==> src/rtl/tick_prescaler_mc.sv <==
// tick_prescaler_mc: multi-channel programmable tick generator.
// Each channel divides clk by a runtime-loadable divisor and runs either
// periodic (free-running) or one-shot (single tick, then hold done).
// Optional feature macro: TICK_PRESCALER_SQ_OUT_EN adds a registered
// square-wave output sq that toggles on every tick.
module tick_prescaler_mc #(
    parameter int CNT_W       = 24,
    parameter int NUM_CH      = 2,
    parameter int DEFAULT_DIV = 2500000,
    localparam int CH_W       = (NUM_CH > 1) ? $clog2(NUM_CH) : 1
) (
    input  logic              clk,
    input  logic              rst,
    input  logic [NUM_CH-1:0] en,
    input  logic              cfg_we,
    input  logic [CH_W-1:0]   cfg_ch,
    input  logic [CNT_W-1:0]  cfg_div,
    input  logic              cfg_oneshot,
`ifdef TICK_PRESCALER_SQ_OUT_EN
    output logic [NUM_CH-1:0] sq,
`endif
    output logic [NUM_CH-1:0] tick,
    output logic [NUM_CH-1:0] busy,
    output logic [NUM_CH-1:0] done
);

    localparam logic [1:0] ST_IDLE  = 2'd0;
    localparam logic [1:0] ST_COUNT = 2'd1;
    localparam logic [1:0] ST_DONE  = 2'd2;

    localparam logic [CNT_W-1:0] DEF_DIV = CNT_W'(DEFAULT_DIV);

    // Terminal count of a period; divisor 0 behaves like divisor 1.
    function automatic logic [CNT_W-1:0] last_cnt(input logic [CNT_W-1:0] div);
        if (div == {CNT_W{1'b0}}) begin
            return {CNT_W{1'b0}};
        end else begin
            return div - {{(CNT_W-1){1'b0}}, 1'b1};
        end
    endfunction

    logic [1:0]       state_q   [NUM_CH];
    logic [1:0]       state_d   [NUM_CH];
    logic [CNT_W-1:0] cnt_q     [NUM_CH];
    logic [CNT_W-1:0] cnt_d     [NUM_CH];
    logic [CNT_W-1:0] div_act_q [NUM_CH];
    logic [CNT_W-1:0] div_act_d [NUM_CH];
    logic [CNT_W-1:0] div_shd_q [NUM_CH];
    logic [CNT_W-1:0] div_shd_d [NUM_CH];
    logic [CNT_W-1:0] new_div_s [NUM_CH];
    logic             os_act_q  [NUM_CH];
    logic             os_act_d  [NUM_CH];
    logic             os_shd_q  [NUM_CH];
    logic             os_shd_d  [NUM_CH];
    logic             new_os_s  [NUM_CH];
    logic             wr_s      [NUM_CH];
    logic [NUM_CH-1:0] tick_q, tick_d;
    logic [NUM_CH-1:0] busy_q, busy_d;
    logic [NUM_CH-1:0] done_q, done_d;
    logic [NUM_CH-1:0] sq_q, sq_d;

    // Per-channel next-state: config shadowing, FSM, counter and tick.
    always_comb begin
        for (int c = 0; c < NUM_CH; c++) begin
            wr_s[c]      = cfg_we && (cfg_ch == CH_W'(c));
            // A write landing on a load point takes effect immediately.
            new_div_s[c] = wr_s[c] ? cfg_div     : div_shd_q[c];
            new_os_s[c]  = wr_s[c] ? cfg_oneshot : os_shd_q[c];
            div_shd_d[c] = new_div_s[c];
            os_shd_d[c]  = new_os_s[c];
            div_act_d[c] = div_act_q[c];
            os_act_d[c]  = os_act_q[c];
            state_d[c]   = state_q[c];
            cnt_d[c]     = cnt_q[c];
            tick_d[c]    = 1'b0;
            if (!en[c]) begin
                // Disable wins in every state; no period in flight, so load.
                state_d[c]   = ST_IDLE;
                cnt_d[c]     = {CNT_W{1'b0}};
                div_act_d[c] = new_div_s[c];
                os_act_d[c]  = new_os_s[c];
            end else begin
                case (state_q[c])
                    ST_IDLE: begin
                        state_d[c]   = ST_COUNT;
                        cnt_d[c]     = {CNT_W{1'b0}};
                        div_act_d[c] = new_div_s[c];
                        os_act_d[c]  = new_os_s[c];
                    end
                    ST_COUNT: begin
                        if (cnt_q[c] == last_cnt(div_act_q[c])) begin
                            cnt_d[c]     = {CNT_W{1'b0}};
                            tick_d[c]    = 1'b1;
                            state_d[c]   = os_act_q[c] ? ST_DONE : ST_COUNT;
                            div_act_d[c] = new_div_s[c];
                            os_act_d[c]  = new_os_s[c];
                        end else begin
                            cnt_d[c] = cnt_q[c] + {{(CNT_W-1){1'b0}}, 1'b1};
                        end
                    end
                    ST_DONE: begin
                        cnt_d[c]     = {CNT_W{1'b0}};
                        div_act_d[c] = new_div_s[c];
                        os_act_d[c]  = new_os_s[c];
                    end
                    default: begin
                        state_d[c] = ST_IDLE;
                        cnt_d[c]   = {CNT_W{1'b0}};
                    end
                endcase
            end
            busy_d[c] = (state_d[c] == ST_COUNT);
            done_d[c] = (state_d[c] == ST_DONE);
            sq_d[c]   = en[c] ? (sq_q[c] ^ tick_d[c]) : 1'b0;
        end
    end

    // Per-channel state and configuration registers.
    always_ff @(posedge clk or posedge rst) begin
        if (rst) begin
            for (int c = 0; c < NUM_CH; c++) begin
                state_q[c]   <= ST_IDLE;
                cnt_q[c]     <= {CNT_W{1'b0}};
                div_act_q[c] <= DEF_DIV;
                div_shd_q[c] <= DEF_DIV;
                os_act_q[c]  <= 1'b0;
                os_shd_q[c]  <= 1'b0;
            end
        end else begin
            for (int c = 0; c < NUM_CH; c++) begin
                state_q[c]   <= state_d[c];
                cnt_q[c]     <= cnt_d[c];
                div_act_q[c] <= div_act_d[c];
                div_shd_q[c] <= div_shd_d[c];
                os_act_q[c]  <= os_act_d[c];
                os_shd_q[c]  <= os_shd_d[c];
            end
        end
    end

    // Registered status outputs.
    always_ff @(posedge clk or posedge rst) begin
        if (rst) begin
            tick_q <= {NUM_CH{1'b0}};
            busy_q <= {NUM_CH{1'b0}};
            done_q <= {NUM_CH{1'b0}};
        end else begin
            tick_q <= tick_d;
            busy_q <= busy_d;
            done_q <= done_d;
        end
    end

    assign tick = tick_q;
    assign busy = busy_q;
    assign done = done_q;

`ifdef TICK_PRESCALER_SQ_OUT_EN
    // Square-wave toggle flops, cleared while the channel is disabled.
    always_ff @(posedge clk or posedge rst) begin
        if (rst) begin
            sq_q <= {NUM_CH{1'b0}};
        end else begin
            sq_q <= sq_d;
        end
    end

    assign sq = sq_q;
`else
    // Without the square-wave option the toggle state stays constant.
    always_comb begin
        sq_q = {NUM_CH{1'b0}};
    end
`endif

endmodule

==> config.mk <==
export PLATFORM = asap7
export DESIGN_NAME = tick_prescaler_mc
export DESIGN_NICKNAME = d
export VERILOG_FILES = /design/src/rtl/tick_prescaler_mc.sv
export SDC_FILE = /design/constraint.sdc
export NUM_CORES = 1
export LEC_CHECK = 0
export ABC_CLOCK_PERIOD_IN_PS = 2320
export BUFFER_PORTS_ARGS = -buffer_cell BUFx3_ASAP7_75t_R
export CAP_MARGIN = 20
export CORE_AREA = 1.5 1.5 16 26.9
export CORNER = WC
export CTS_CLUSTER_DIAMETER = 8
export DETAILED_ROUTE_END_ITERATION = 7
export DIE_AREA = 0 0 17.5 28.4
export GPL_TIMING_DRIVEN = 0
export MAX_ROUTING_LAYER = M5
export SLEW_MARGIN = 40
export SYNTH_ARGS = -nofsm -noshare
export SYNTH_HDL_FRONTEND = slang
export SYNTH_SLANG_ARGS = --single-unit
==> constraint.sdc <==
# times in ps, capacitances in fF
create_clock -name clk -period 2320 [get_ports clk]
set_input_delay 348 -clock clk [delete_from_list [all_inputs] [get_ports clk]]
set_output_delay 348 -clock clk [all_outputs]
set_load 2 [all_outputs]
==> results of run 1 <==
## worst paths after layout
path,from,endpoint,slack (ps),cells after the start
max reg2reg,div_act_q[4],div_act_q[2],1508,12
max,div_act_q[4],div_act_q[2],1508,12
min reg2reg,div_shd_q[20],div_act_q[20],98,2
min,div_shd_q[20],div_act_q[20],98,2
max in group asynchronous,rst,div_shd_q[5],1907,4
min in group asynchronous,rst,div_shd_q[14],246,2
## cell usage in the layout, fill, tap and decap left out, types with 37 or more instances in the layout
cell         instances
AOI22x1             51
BUFx2               43
INVx1              104
TIEHIx1            154
BUFx3               47
NAND2x1             55
AND3x1             120
AND2x2              43
NOR2x1              56
DFFASRHQNx1        154
XNOR2x2             37
AO21x1              73
## stage by stage
step                      hold WS (ps)   power, W  std cells
after global placement            98.0  0.0000954       1388
final                             98.1   0.000167       1427
after floorplan                   95.5  0.0000895       1166
after CTS                         98.7   0.000168       1427
after detailed placement          98.1  0.0000958       1395
after global routing               101   0.000172       1427
## synth_stat cells (2+ instances only)
cell type,instances
AND5x1,21
AND3x1,120
NOR2x1,56
AOI22x1,51
BUFx6f,4
OR4x1,10
AO32x1,13
AO21x1,73
AND2x2,43
OR5x1,8
NOR3x1,3
AO22x1,2
XNOR2x2,37
OA21x2,10
AND4x1,30
AOI21x1,16
OA211x2,9
OAI22x1,3
OR3x1,31
INVx1,105
BUFx12f,2
OR2x2,15
NAND3x1,8
XOR2x2,31
DFFASRHQNx1,154
NAND2x1,55
OA31x2,3
AO211x2,2
AOI211x1,2
BUFx2,42
AND4x2,7
BUFx3,11
AO31x2,4
OAI21x1,24
## critical path, cell delays in order, from the launching register on
cell	delay, ps
DFFASRHQNx1	129
AND3x1	56
BUFx2	49
NAND3x1	47
OR3x1	76
BUFx2	63
AO32x1	67
OA211x2	62
AND5x1	51
AO21x1	44
BUFx3	41
BUFx3	53
AOI22x1	29
## state kept, by name, summed over array words and instances (netlist names)
name / flops
busy: 1
cnt_q: 48
div_act_q: 48
div_shd_q: 48
done: 1
os_act_q: 2
os_shd_q: 2
state_q: 2
tick: 2
## cell families (layout without fill, tap and decap cells)
family                 after synthesis  in the layout  synth area share, %
other                                1            154               0.0305
flip-flops                         154            154                 40.7
AO/OA/AOI/OAI                      214            214                 17.8
XOR/XNOR                            68             68                 7.61
buffers and inverters              166            241                 6.95
AND/OR/NAND/NOR                    410            410                 26.9
## cell type report
cell class,instances,area [sq um],share of cell area (%)
plain buffers,61,5.37,3.20
multi-input cells,692,75.0,44.8
repair buffers,43,4.93,2.94
clock inverters,12,1.31,0.783
tie cells,154,6.74,4.02
well taps,186,5.42,3.24
clock buffers,20,5.73,3.42
inverters,105,4.64,2.77
flip-flops and latches,154,58.4,34.9
## power groups by stage
stage                     Clock [W]  Sequential [W]  Combinational (W)
after global placement            0       0.0000616          0.0000338
after detailed placement          0       0.0000610          0.0000348
after floorplan                   0       0.0000601          0.0000293
after global routing      0.0000748       0.0000605          0.0000368
after CTS                 0.0000727       0.0000601          0.0000350
final                     0.0000718       0.0000601          0.0000350
## layer usage
layer | share of wire [%] | GRT usage (%)
M4 | 3.8 | 1.28
M7 | 0 | -
M2 | 30 | 13.4
M5 | 3.6 | 2.79
M3 | 62 | 20.5
M6 | 0 | -
==> flow_summary.json, run 1 <==
{
  "drtPass1Iterations": 4,
  "finalCritPeriodShare_pct": 35.0,
  "finClkSkew_ps": 10.3,
  "floorplan.initialDensity_pct": 39.5,
  "area_growth_syn_to_layout_pct": 16.8,
  "power_switching_share_pct": 30.7,
  "clock_share_of_power_pct": 43.0,
  "tritoncts_clock_tree": "done",
  "final.fill_count": 1966,
  "wl_m4_um": 121,
  "floorplan.die.width_um": 17.5,
  "power.share.sequential_pct": 36.0,
  "number_of_standard_cell_rows_in_the_floorplan": 93,
  "first_global_vias": 9469,
  "postCtsHoldBufs": 0,
  "clock_latency_ps": 116,
  "placement.io_buffers": 36,
  "intPower_w": 0.000114,
  "critPathKind": "reg -> reg",
  "last_weighted_congestion_value_of_the_routability_driven_placer": 0.638,
  "m2_length_um": 962,
  "cp_max_fo": 10,
  "netlist.top_cell.by_area": "DFFASRHQNx1",
  "drtIter0Drc": 144,
  "clk_pin_slew_ps": 20,
  "final_nets": 1259,
  "antenna_left": 0,
  "max-cap-violations": 0,
  "post-route-min-period_ps": 812,
  "globalRoute.totalOverflow": 0,
  "post-dp-hpwl_um": 2650,
  "total_switching_power_w": 0.0000513,
  "powerDensity_nw_per_um2": 996,
  "timing.final.max_slew_violations": 0,
  "antenna-diode-count": 0,
  "final_area_sq_um": 168,
  "yosysSeqAreaShare_pct": 40.7,
  "clk_path_buf_depth": 2,
  "post_synth.cell_area_avg_sq_um": 0.142,
  "post_drt_via_cell_ratio": 6.88,
  "ratio_of_cells_with_drive_above_1_in_the_final_layout_pct": 24.3,
  "die_h_um": 28.4,
  "min_path_type": "reg -> reg",
  "grt_pass1_wl_um": 4970,
  "final_critical_path_setup_slack_ps": 1508,
  "power.share.combinational_pct": 20.9,
  "max_freq_mhz": 1230,
  "wl_m3_um": 2000,
  "final.setup.tns_ps": 0,
  "synth_top_cell_area_share_pct": 40.7,
  "cts.htree.levels": 4,
  "ys_dominant_reg_cell": "DFFASRHQNx1",
  "finalSetupViolations": 0,
  "rsz0062_at_grt": "no",
  "worst_slew_pin_slew_ps": 135,
  "pin_count": 37,
  "worst_slew_margin_rel_pct": 57.8,
  "post_cts_resize_count": 0,
  "placeableCoreArea_sq_um": 363,
  "synth-async-reset-ratio_pct": 100,
  "ys_top_cells_by_area": "DFFASRHQNx1, AND3x1, AOI22x1",
  "grt.total_usage_pct": 10.4,
  "numClockSinks": 154,
  "clock_buffer_count_from_cts": 17,
  "ir_drop_v": 0.000487,
  "placedInstanceArea_sq_um": 160,
  "root_buffer": "BUFx8",
  "vias": 9813,
  "grt_start_max_net_pins": 25,
  "netlist_instances": 1013,
  "synth_seq_cells": 154,
  "crit_required_ps": 2395,
  "run_status": "finished, final reports clean",
  "ys_types": 42,
  "yosysWarnings": 1,
  "drc_violations_left": 0,
  "post_synth_instance_area_sq_um": 143,
  "die_area_sq_um": 497,
  "total_leakage_power_nw": 1690,
  "type_of_destination_of_the_critical_path": "register",
  "final_util_pct": 46.1,
  "setup.worst_path.start_class": "register",
  "routed_wire_length_per_instance_um": 2.24,
  "postRouteWirelength_um": 3190,
  "place_worst_setup_slack_ps": 1515,
  "arrival_ps": 887,
  "hold_viol": 0,
  "cts_setup_buffers": 0
}
(Power assumes the default switching activity.)
==> inputs of run 2 (changes only) <==
--- a/config.mk
+++ b/config.mk
@@ -5,7 +5,7 @@
 export SDC_FILE = /design/constraint.sdc
 export NUM_CORES = 1
 export LEC_CHECK = 0
-export ABC_CLOCK_PERIOD_IN_PS = 2320
+export ABC_CLOCK_PERIOD_IN_PS = 650
 export BUFFER_PORTS_ARGS = -buffer_cell BUFx3_ASAP7_75t_R
 export CAP_MARGIN = 20
 export CORE_AREA = 1.5 1.5 16 26.9
==> constraint.sdc (replaced) <==
# times in ps, capacitances in fF
create_clock -name clk -period 650 [get_ports clk]
set_input_delay 97.5 -clock clk [delete_from_list [all_inputs] [get_ports clk]]
set_output_delay 97.5 -clock clk [all_outputs]
set_load 2 [all_outputs]
==> run 2 against run 1 <==
Sequential share of layout area is 2.8 points lower. First-iteration DRC count is 9.0% higher. The flow now finishes with violations (setup timing). Non-clock buffer count is 109 higher. Die area stayed put. Cell area is 8.8% higher. Critical path type unchanged.
==> flow_summary.json, run 2 (same netlist as run 1, synthesis figures left out) <==
{
  "clock_buffer_count_from_cts": 17,
  "routed_wire_length_per_instance_um": 2.29,
  "biggest_regs": "cnt_q (48), div_act_q (48), div_shd_q (48)",
  "final_nets": 1368,
  "die_area_sq_um": 497,
  "critPathKind": "reg -> reg",
  "run_status": "finished, violations left",
  "ir_drop_v": 0.00201,
  "powerDensity_nw_per_um2": 3380,
  "worst_slew_pin_slew_ps": 116,
  "finClkSkew_ps": 10.1,
  "placed_cells": 1393,
  "type_of_destination_of_the_critical_path": "register",
  "post-route-min-period_ps": 736,
  "floorplan.die.width_um": 17.5,
  "placeableCoreArea_sq_um": 363,
  "finalSetupViolations": 101,
  "ratio_of_cells_with_drive_above_1_in_the_final_layout_pct": 32.1,
  "report.power.total_w": 0.000615,
  "area_growth_syn_to_layout_pct": 27.1,
  "final_util_pct": 50.1,
  "arrival_ps": 812,
  "rsz0062_at_grt": "yes",
  "total_leakage_power_nw": 2060,
  "placedInstanceArea_sq_um": 163,
  "cts.htree.levels": 4,
  "numClockSinks": 154,
  "number_of_standard_cell_rows_in_the_floorplan": 93,
  "clock_latency_ps": 116,
  "globalRoute.totalOverflow": 0,
  "drtIter0Drc": 157,
  "die_h_um": 28.4,
  "final_critical_path_setup_slack_ps": -86.2,
  "post-dp-hpwl_um": 2660,
  "clk_pin_slew_ps": 19,
  "grt_start_max_net_pins": 33,
  "clk_path_buf_depth": 2,
  "root_buffer": "BUFx8",
  "drtPass1Iterations": 4,
  "timing.rr.end": "div_act_q[33]",
  "hold_viol": 0,
  "first_global_vias": 10100,
  "grt_pass1_wl_um": 5310,
  "most_used_cells_in_the_layout_excluding_fill_and_tap_cells": "DFFASRHQNx1, TIEHIx1, AND3x1",
  "antenna-diode-count": 0,
  "worstReg2RegStart": "div_act_q[26]",
  "max_freq_mhz": 1360,
  "cp_max_fo": 6,
  "postRouteWirelength_um": 3520,
  "finalCritPeriodShare_pct": 113,
  "vias": 10500,
  "placement.io_buffers": 36,
  "antenna_left": 0,
  "timing.final.max_slew_violations": 0,
  "stdcell_count": 1536,
  "worst_slew_margin_rel_pct": 63.8,
  "grt.total_usage_pct": 11.3,
  "final.setup.tns_ps": -4268,
  "drc_violations_left": 0,
  "crit_required_ps": 726,
  "ff2ff_path_depth": 12,
  "final_area_sq_um": 182,
  "setup.worst_path.start_class": "register",
  "floorplan.initialDensity_pct": 39.5,
  "setup.reg_to_reg.worst_slack_ps": -86,
  "tritoncts_clock_tree": "done",
  "pin_count": 37,
  "post_drt_via_cell_ratio": 6.82,
  "max-cap-violations": 0,
  "min_path_type": "in -> async",
  "violated_checks": "setup timing",
  "last_weighted_congestion_value_of_the_routability_driven_placer": 0.647
}
[run 2: cell count changes in the layout (fill, tap and decap cells not counted), moves of 5 or more]
| cell | delta |
|---|---|
| BUFx6f | +32 |
| AND3x1 | -5 |
| AND2x2 | -14 |
| BUFx2 | +63 |
| AND2x4 | +14 |
| BUFx3 | +10 |
| BUFx16f | +5 |
| AND5x2 | +6 |
| AND5x1 | -6 |
[run 2: final cells by class]
cell class              instances  area [sq um]
well taps                     186          5.42
flip-flops and latches        154          58.4
clock inverters                13          1.95
tie cells                     154          6.74
repair buffers                157          15.1
inverters                     105          4.67
fillers                      1902           181
clock buffers                  19          5.66
plain buffers                  56          6.52
multi-input cells             692          77.7
[run 2: routing by layer]
layer | share of wire (%) | vias to the layer above | routed length, um | track usage, %
M6 | 0 | 0 | 0 | -
M5 | 5.9 | 0 | 209 | 3.85
M3 | 62 | 371 | 2180 | 22.1
M2 | 28 | 5968 | 991 | 13.7
M4 | 4.2 | 92 | 147 | 1.60
M1 | - | 4043 | - | -
M7 | 0 | - | 0 | -
[run 2: worst max path at each step]
stage,start,end,slack (ps),cells after the start
2_1_floorplan,div_act_q[25],div_act_q[24],-71,12
3_3_place_gp,div_act_q[31],div_act_q[33],-137,11
3_5_place_dp,div_act_q[31],div_act_q[35],-136,11
4_1_cts,div_act_q[26],div_act_q[43],-85,12
5_1_grt,div_act_q[27],div_act_q[35],-98,12
6_report,div_act_q[26],div_act_q[33],-86,12
[run 2: critical path, stage by stage (launching register included)]
cell	delay, ps
DFFASRHQNx1	108
BUFx2	45
AND4x1	61
AND4x1	54
XOR2x2	43
OR2x6	41
XOR2x2	40
OR5x1	70
OR5x1	70
OR4x1	62
BUFx6f	40
BUFx12f	32
AOI22x1	22
[run 2: power breakdown]
group          internal, W  switching, W
clock             0.000156      0.000105
sequential        0.000195     0.0000142
combinational    0.0000686     0.0000747
[run 2: what timing repair did]
item                                    in CTS  in global routing
gates cloned                                 8                  1
pin swaps                                   45                 24
resized for setup                           57                 16
endpoints found under the hold margin       12                  0
hold buffers                                 1                  0
setup buffers                               82                 24
endpoints found under the setup margin     104                103
[run 2: stage by stage]
step                setup WS (ps)  hold WS [ps]
floorplan                   -70.8          95.5
global placement             -137          98.7
detailed placement           -136           101
CTS                         -84.9          13.9
global route                -98.5          13.8
finish                      -86.2          19.6
